## src/rtl/saturation_timer.sv

```systemverilog
// Down-counting phase timer: loads while down=0, decrements while down=1, saturates at zero.
// Optional one-cycle expiry pulse output enabled by defining SATURATION_TIMER_EXPIRE_EN.
module saturation_timer #(
  parameter int unsigned BIT_WIDTH = 6
) (
  input  logic                 clk,
  input  logic                 reset,
  input  logic                 down,
  input  logic [BIT_WIDTH-1:0] loadIn,
  output logic [BIT_WIDTH-1:0] currentCount,
`ifdef SATURATION_TIMER_EXPIRE_EN
  output logic                 expired,
`endif
  output logic                 isZero
);

  logic [BIT_WIDTH-1:0] count_d, count_q;
  logic                 count_is_zero;
  logic                 count_is_one;

  assign count_is_zero = (count_q == '0);
  assign count_is_one  = (count_q == BIT_WIDTH'(1));

  always_comb begin
    count_d = count_q;
    if (reset) begin
      count_d = '0;
    end else if (!down) begin
      count_d = loadIn;
    end else if (!count_is_zero) begin
      count_d = count_q - BIT_WIDTH'(1);
    end
  end

  always_ff @(posedge clk) begin
    count_q <= count_d;
  end

  assign currentCount = count_q;
  assign isZero       = count_is_zero;

`ifdef SATURATION_TIMER_EXPIRE_EN
  logic expired_d, expired_q;

  // Only a real 1->0 decrement counts as expiry; loads of zero and saturated holds do not.
  always_comb begin
    expired_d = 1'b0;
    if (!reset && down && count_is_one) begin
      expired_d = 1'b1;
    end
  end

  always_ff @(posedge clk) begin
    if (reset) begin
      expired_q <= 1'b0;
    end else begin
      expired_q <= expired_d;
    end
  end

  assign expired = expired_q;
`endif

endmodule

```

## config.mk

```make
export PLATFORM = asap7
export DESIGN_NAME = saturation_timer
export DESIGN_NICKNAME = d
export VERILOG_FILES = /design/src/rtl/saturation_timer.sv
export SDC_FILE = /design/constraint.sdc
export NUM_CORES = 1
export LEC_CHECK = 0
export ABC_AREA = 1
export ABC_CLOCK_PERIOD_IN_PS = 450
export BUFFER_PORTS_ARGS = -buffer_cell BUFx4_ASAP7_75t_R
export CAP_MARGIN = 5
export CORE_AREA = 1 1 5.1 5.3
export CORNER = WC
export CTS_BUF_LIST = BUFx8_ASAP7_75t_R
export DETAILED_ROUTE_END_ITERATION = 10
export DIE_AREA = 0 0 6.1 6.3
export PLACE_DENSITY = 0.65
export SLEW_MARGIN = 20
export SYNTH_ARGS = -nofsm -noshare
export SYNTH_HDL_FRONTEND = slang
export SYNTH_SLANG_ARGS = --single-unit
export TNS_END_PERCENT = 100
```

## constraint.sdc

```tcl
# times in ps, capacitances in fF
create_clock -name clk -period 450 [get_ports clk]
set_clock_uncertainty 15 [all_clocks]
set_input_delay 90 -clock clk [delete_from_list [all_inputs] [get_ports clk]]
set_output_delay 90 -clock clk [all_outputs]
set_load 3 [all_outputs]
```

==> metrics, run 1 <==
status finished clean; gr ovfl total 0; area fraction of the dominant cell type after synthesis 29.5%; # diodes 0; Fin Setup TNS 0 ps; Area Overhead vs Synth 54.1%; worst skew pair latency 58 ps; Leakage 104 nW; synth warn 1; port bufs 15; crit path max-delay cell type DFFHQNx1; pin count of the biggest net entering global routing 9; ys async rst share 0%; PD cells 6090 nW/um^2; sequential fraction of the synthesis area 29.5%; DRT M2 WL 38 um; Synth Register Bits 6; Peak VDD IR 1510 uV; Final Non-Filler Cells 102; first-pass GRT wire length 192 um; ys flop type DFFHQNx1; post-synthesis simple-gate area fraction between 20% and 30%; M4 wire len 12 um; Tcrit/Tclk final 96.8%; maxcap violations 0; Die Wd 6.10 um; CP peak stage delay 94 ps; Critical Path Start Type register; DRT Pass-1 Iters 2; final hold violation count 0; via/cell ratio approximately 4.4; uppermost layer routed M5; CTS root buf BUFx8; worst hold path type in -> reg; CP Cell Sequence NAND2x1 -> NOR2x2 -> NAND3x2 -> INVx1 -> BUFx4; Post-synth top cells 11 x INVx1, 10 x NAND2x1, 8 x AOI21x1, 6 x DFFHQNx1, 4 x OAI21x1; Max-Slew Margin vs Limit between 70% and 80%; vias in the first global route 487; Setup violations, final 0; clk buf depth 2; post-synthesis cell type count 14; crit path DAT 330 ps; dpl hpwl about 90 um; Post-Syn Area 5.93 sq um; CP Capture Type output port; M3 wire length 45 um; Post-Syn Area per Cell about 0.12 sq um; final net count 83; drt wl/cell between 1 and 1.5 um; total number of H-tree levels 1; # DRC 0; Final min period 435 ps; post-CTS sizing 0; core area 16.4 sq um; Sink Count 6; Rows 15; Die Y 6.30 um; Initial Util 36.2%; Compound-Gate Fraction of Synth Area 28.5%; Crit Path Category reg -> out; top cells by area, synth DFFHQNx1 29%, AOI21x1 16%, NAND2x1 15%, INVx1 8.1%, OAI21x1 7.9%; drt first-iter violations 4; routed vias 447; Slew Viols, Final 0; CTS Hold Bufs 0; CTS tree done; Clock Pin Slew Worst Setup and Hold Paths 14 ps; design area 9.14 sq um; unrepaired setup endpoints after global routing false; FMAX 2300 MHz; Worst EP required 345 ps; Routed Antenna Nets 0; Die Footprint 38.4 sq um; placed cells 94; Post-Syn Instances 50; share of cells above drive strength 1 41.7%; total chip power 0.0557 mW; area leader, netlist DFFHQNx1; Worst-Margin Slew 71.6 ps; GPL Wtd Cong 0.465; TritonCTS Buffers 3; adder-cell area share of the yosys netlist 0%; num ports 16; total routing usage reported by global routing around 4.2%; post-placement cell area 8.25 sq um; Fill cells 98; XOR/XNOR Fraction of Synth Area 2.95%; CP max FO 6; Routed WL between 100 and 150 um; top-count cell post-synth INVx1; largest family of logic cells by synthesized area compound AO/OA/AOI/OAI gates; syn nets 59; Largest register FFs 6
[layer usage]
| layer | GRT usage (%) | up-vias |
|---|---|---|
| M3 | 6.75 | 25 |
| M4 | 1.95 | 8 |
| M6 | 0 | 0 |
| M7 | 0 | - |
| M2 | 8.51 | 220 |
| M5 | 3.81 | 0 |
| M1 | - | 194 |
[kinds of logic (layout without fill, tap and decap cells)]
group,Yosys count,after routing
compound gates,15,15
simple gates,15,15
xor+xnor,1,1
flops,6,6
buf+inv,13,35
[per-stage QoR]
| stage | hold slack [ps] | setup WS, ps | util [%] |
|---|---|---|---|
| 2_1_floorplan | 66.3 | 91.1 | - |
| 3_3_place_gp | 105 | 57.6 | 50.3 |
| 3_5_place_dp | 106 | 55.1 | 50.3 |
| 4_1_cts | 43.6 | 2.81 | 54.4 |
| 5_1_grt | 45.0 | 0.293 | 55.7 |
| 6_report | 43.5 | 14.5 | 55.7 |
[where the power goes]
part	total, mW	internal, mW	switching [mW]
registers	0.0154	0.0141	0.00133
clock network	0.0225	0.0176	0.00486
logic	0.0178	0.00816	0.00956
total	0.0557	0.0398	0.0157
[cells in the final DEF, fill, tap and decap left out, types with 2 or more instances in the layout]
master and count:
BUFx2 5, NAND2x1 10, DFFHQNx1 6, BUFx4 15
NOR2x2 2, OAI21x1 4, AOI21x1 8, INVx1 11
OA21x2 2, BUFx8 3
[final cells by class]
cell class / count / area [sq um] / share of cell area, %
multi-input cells: 31 / 3.56 / 38.9
repair buffers: 20 / 1.90 / 20.7
flip-flops and latches: 6 / 1.75 / 19.1
well taps: 30 / 0.875 / 9.57
inverters: 12 / 0.539 / 5.90
clock buffers: 3 / 0.525 / 5.74
[repair_timing]
action                     4_1_cts  5_1_grt
setup buffers                    2        3
cloned                           0        0
setup endpoints to repair        1        1
[path summary, 6_finish.rpt]
path                                start                           end  slack, ps  cells after the start
max          currentCount[2]$_SDFFE_PP0P_                        isZero         15                      5
min reg2reg  currentCount[5]$_SDFFE_PP0P_  currentCount[5]$_SDFFE_PP0P_        107                      2
min                                 reset  currentCount[3]$_SDFFE_PP0P_         43                      2
max reg2reg  currentCount[2]$_SDFFE_PP0P_  currentCount[0]$_SDFFE_PP0P_        163                      5
[critical path, delay by kind of cell (launching register included)]
family / cells / cell delay, ps
flip-flops: 1 / 94
AND/OR/NAND/NOR: 3 / 111
buffers and inverters: 2 / 66
(Power assumes the default switching activity.)
==> run 2: changes to the inputs <==
ABC_AREA = not set   (was 1)
PLACE_DENSITY = 0.63   (was 0.65)
==> metrics, run 2 <==
Crit Path Category reg -> out; # diodes 0; worst r2r path cells 4; Clock Pin Slew Worst Setup and Hold Paths 14 ps; Layout Utilization 50.4%; post-CTS sizing 0; Leakage between 90 and 100 nW; CTS tree done; Setup violations, final 0; Worst-Margin Slew 88.8 ps; hold slack 41.5 ps; TritonCTS Buffers 3; Final min period 424 ps; Routed Antenna Nets 0; GPL Wtd Cong 0.473; via/cell ratio 4.70; Area Overhead vs Synth 46.5%; area leader, netlist DFFHQNx1; CP peak stage delay about 110 ps; CTS Hold Bufs 0; Fin Setup TNS 0 ps; Die Y 6.30 um; drt first-iter violations 0; Worst Hold Depth 2; synth warn 1; CTS root buf BUFx8; share of cells above drive strength 1 47.5%; CP Cell Sequence AND3x4 -> NAND2x1 -> INVx1 -> BUFx4; Compound-Gate Fraction of Synth Area 21.4%; crit path DAT 319 ps; FMAX 2360 MHz; Rows 15; Synth Register Bits 6; worst hold path type in -> reg; DRT Pass-1 Iters 1; Die Footprint 38.4 sq um; Post-synth top cells 10 x INVx1, 6 x DFFHQNx1, 5 x AND2x2, 4 x NAND2x1, 3 x AO32x1; ys async rst share 0%; core area 16.4 sq um; Post-Syn Area per Cell 0.123 sq um; Max-Slew Margin vs Limit 72.2%; port bufs 15; Largest register FFs 6; setup ws final around 26 ps; total routing usage reported by global routing 4.00%; post-synthesis cell type count 19; Slew Viols, Final 0; routed vias 428; area fraction of the dominant cell type after synthesis 31.0%; # DRC 0; most frequent cells in the layout 15 x BUFx4, 10 x INVx1, 6 x DFFHQNx1; total number of H-tree levels 1; crit path max-delay cell type DFFHQNx1; unrepaired setup endpoints after global routing false; adder-cell area share of the yosys netlist 0%; PD cells 6640 nW/um^2; status finished clean; maxcap violations 0; CP max FO 6; gr ovfl total 0; pin count of the biggest net entering global routing 8; Worst EP required 345 ps; Post-Syn Instances 46; dpl hpwl about 85 um; Critical Path Start Type register; ys flop type DFFHQNx1; final hold violation count 0; CP Capture Type output port; final net count 72; XOR/XNOR Fraction of Synth Area 9.04%; syn nets 55; Post-Syn Area 5.64 sq um; vias in the first global route 436; first-pass GRT wire length 177 um; largest family of logic cells by synthesized area simple AND/OR/NAND/NOR gates; worst skew pair latency 58 ps; worst slack at placement 89.3 ps; drt wl/cell 1.13 um; post-synthesis simple-gate area fraction between 20% and 30%; Initial Util 34.4%; Peak VDD IR 1460 uV; clk buf depth 2; postcts setup bufs 0; top cells by area, synth DFFHQNx1 31%, AND2x2 7.8%, INVx1 7.8%, AO32x1 6.2%, AOI211x1 6.2%; Tcrit/Tclk final 94.2%; Sink Count 6; sequential fraction of the synthesis area just over 30%; commonest non-fill, non-tap cell in the layout BUFx4; Routed WL 103 um; top-count cell post-synth INVx1; num ports 16; Die Wd ~6.1 um
## run 2: layer usage
| layer | global-route usage, % | wire [um] |
|---|---|---|
| M7 | 0 | 0 |
| M6 | 0 | 0 |
| M5 | 3.16 | 9 |
| M4 | 2.87 | 11 |
| M3 | 6.75 | 44 |
| M2 | 7.29 | 38 |
## run 2: through the flow
stage          area [sq um]  std cells  power [mW]
5_1_grt                8.27         91      0.0568
4_1_cts                8.27         91      0.0552
3_3_place_gp           7.74         88      0.0325
3_5_place_dp           7.74         88      0.0325
6_report               8.27         91      0.0549
2_1_floorplan          5.64         46      0.0282
## run 2: cell families after synthesis
kind of cell | count (synthesis)
buffers and inverters | 14
AOI/OAI and AO/OA | 10
DFF | 6
xor gates and xnor gates | 3
and+or+nand+nor | 13
## run 2: final timing paths
| kind | startpoint | end | slack, ps |
|---|---|---|---|
| worst max-delay path | currentCount[1]$_SDFFE_PP0P_ | isZero | 26 |
| worst min-delay path | reset | currentCount[0]$_SDFFE_PP0P_ | 41 |
| worst max register to register | currentCount[0]$_SDFFE_PP0P_ | currentCount[4]$_SDFFE_PP0P_ | 144 |
| worst min register to register | currentCount[5]$_SDFFE_PP0P_ | currentCount[5]$_SDFFE_PP0P_ | 96 |
## run 2: layout make-up
cell class	count	area [sq um]
Fill cell	105	8.14
Multi-Input combinational cell	26	3.08
Sequential cell	6	1.75
Timing Repair Buffer	16	1.60
Tap cell	30	0.875
Clock buffer	3	0.525
Inverter	10	0.437
## run 2: report_power, final
group	internal, mW	total [mW]	leakage, nW	switching, mW
combinational	0.00909	0.0162	70.9	0.00702
clock	0.0176	0.0228	9.90	0.00517
sequential	0.0142	0.0159	16.9	0.00167
## run 2: critical path: cells and delay by family (launching register included)
family        cells  cell delay, ps
simple gates      2              93
buf+inv           2              60
flops             1             106
==> run 3: changes to the inputs <==
REMOVE_ABC_BUFFERS = 1   (was not set)
==> metrics, run 3 (same netlist as run 2, synthesis figures left out) <==
Critical Path Source currentCount[1]$_SDFFE_PP0P_; Initial Util 34.4%; Routed WL 96 um; most frequent cells in the layout 15 x BUFx4, 10 x INVx1, 6 x DFFHQNx1; worst slack at placement 89.6 ps; post-placement cell area around 7.7 sq um; vias in the first global route 437; CTS Hold Bufs 0; first-pass GRT wire length 171 um; Rows 15; Crit Path Category reg -> out; Tcrit/Tclk final a little over nine tenths; CTS root buf BUFx8; M3 wire length 42 um; worst skew pair latency 58 ps; setup ws final 26.5 ps; M4 wire len roughly 9 um; worst hold path type in -> reg; # diodes 0; # DRC 0; CP max FO 6; routed vias 406; unrepaired setup endpoints after global routing false; DRT M2 WL roughly 36 um; Area Overhead vs Synth 46.5%; Largest register FFs 6; FF-to-FF setup slack roughly 150 ps; gr ovfl total 0; clk buf depth 2; CP peak stage delay 106 ps; Slew Viols, Final 0; drt wl/cell between 1 and 1.5 um; Sink Count 6; WP buf/inv 2; Worst Hold Depth 2; Critical Path Start Type register; Die Wd 6.10 um; crit path DAT 319 ps; Worst-Margin Slew 88.9 ps; final net count 72; design area 8.27 sq um; postcts setup bufs 0; via/cell ratio 4.46; CP Capture Type output port; core area 16.4 sq um; share of cells above drive strength 1 47.5%; reg-to-reg critical path endpoint currentCount[4]$_SDFFE_PP0P_; Leakage 97.7 nW; Final min period 424 ps; TritonCTS Buffers 3; CP Cell Sequence AND3x4 -> NAND2x1 -> INVx1 -> BUFx4; end point of the critical path isZero; worst r2r src currentCount[0]$_SDFFE_PP0P_; num ports 16; Die Footprint 38.4 sq um; total routing usage reported by global routing between 3 and 4%; commonest non-fill, non-tap cell in the layout BUFx4; pin count of the biggest net entering global routing 8; total number of H-tree levels 1; post-CTS sizing 0; CTS tree done; worst r2r path cells 4; crit path max-delay cell type DFFHQNx1; Fin Setup TNS 0 ps; GPL Wtd Cong 0.471; WP depth 4; Die Y 6.30 um; port bufs 15; Clock Pin Slew Worst Setup and Hold Paths 14 ps; maxcap violations 0; Worst EP required 345 ps; Max-Slew Margin vs Limit 72.2%; status finished clean; DRT Pass-1 Iters 2; final hold violation count 0; Peak VDD IR 1730 uV; drt first-iter violations 1; Top delay family on crit path flip-flops; FMAX 2360 MHz; Routed Antenna Nets 0; Layout Utilization 50.4%; dpl hpwl 80.1 um; total chip power 0.0544 mW; Setup violations, final 0; PD cells 6580 nW/um^2
-- run 3: through the flow --
stage	cells	hold slack, ps
2_1_floorplan	42	66.3
3_3_place_gp	88	93.1
3_5_place_dp	88	93.8
4_1_cts	91	42.1
5_1_grt	91	42.8
6_report	91	41.7
-- run 3: worst min-delay path by stage --
stage                                 startpoint                            to
finish                                     reset  currentCount[0]$_SDFFE_PP0P_
global route                               reset  currentCount[0]$_SDFFE_PP0P_
CTS                                        reset  currentCount[0]$_SDFFE_PP0P_
detailed placement  currentCount[5]$_SDFFE_PP0P_  currentCount[5]$_SDFFE_PP0P_
global placement    currentCount[5]$_SDFFE_PP0P_  currentCount[5]$_SDFFE_PP0P_
floorplan                                  reset  currentCount[0]$_SDFFE_PP0P_
-- run 3: worst register-to-register path: cells and delay by family (launching register included) --
kind	cells	stage delay [ps]
flops	1	81
simple gates	1	65
xor+xnor	1	35
buf+inv	1	49
compound gates	1	38
-- run 3: cell type report --
| cell class | count | area (sq um) |
|---|---|---|
| flip-flops and latches | 6 | 1.75 |
| repair buffers | 16 | 1.60 |
| clock buffers | 3 | 0.525 |
| inverters | 10 | 0.437 |
| well taps | 30 | 0.875 |
| multi-input cells | 26 | 3.08 |
| fillers | 94 | 8.14 |
-- run 3: metal layers --
| layer | track usage, % | part of all wire, % | vias up |
|---|---|---|---|
| M5 | 2.83 | 7.3 | 0 |
| M6 | 0 | 0 | 0 |
| M7 | 0 | 0 | - |
| M1 | - | - | 174 |
| M4 | 2.98 | 9.4 | 14 |
| M2 | 6.64 | 38 | 197 |
| M3 | 6.43 | 44 | 21 |
-- run 3: power by group --
part | switching, mW | total [mW] | internal (mW)
combinational | 0.00690 | 0.0161 | 0.00909
clock | 0.00482 | 0.0224 | 0.0176
sequential | 0.00166 | 0.0159 | 0.0142
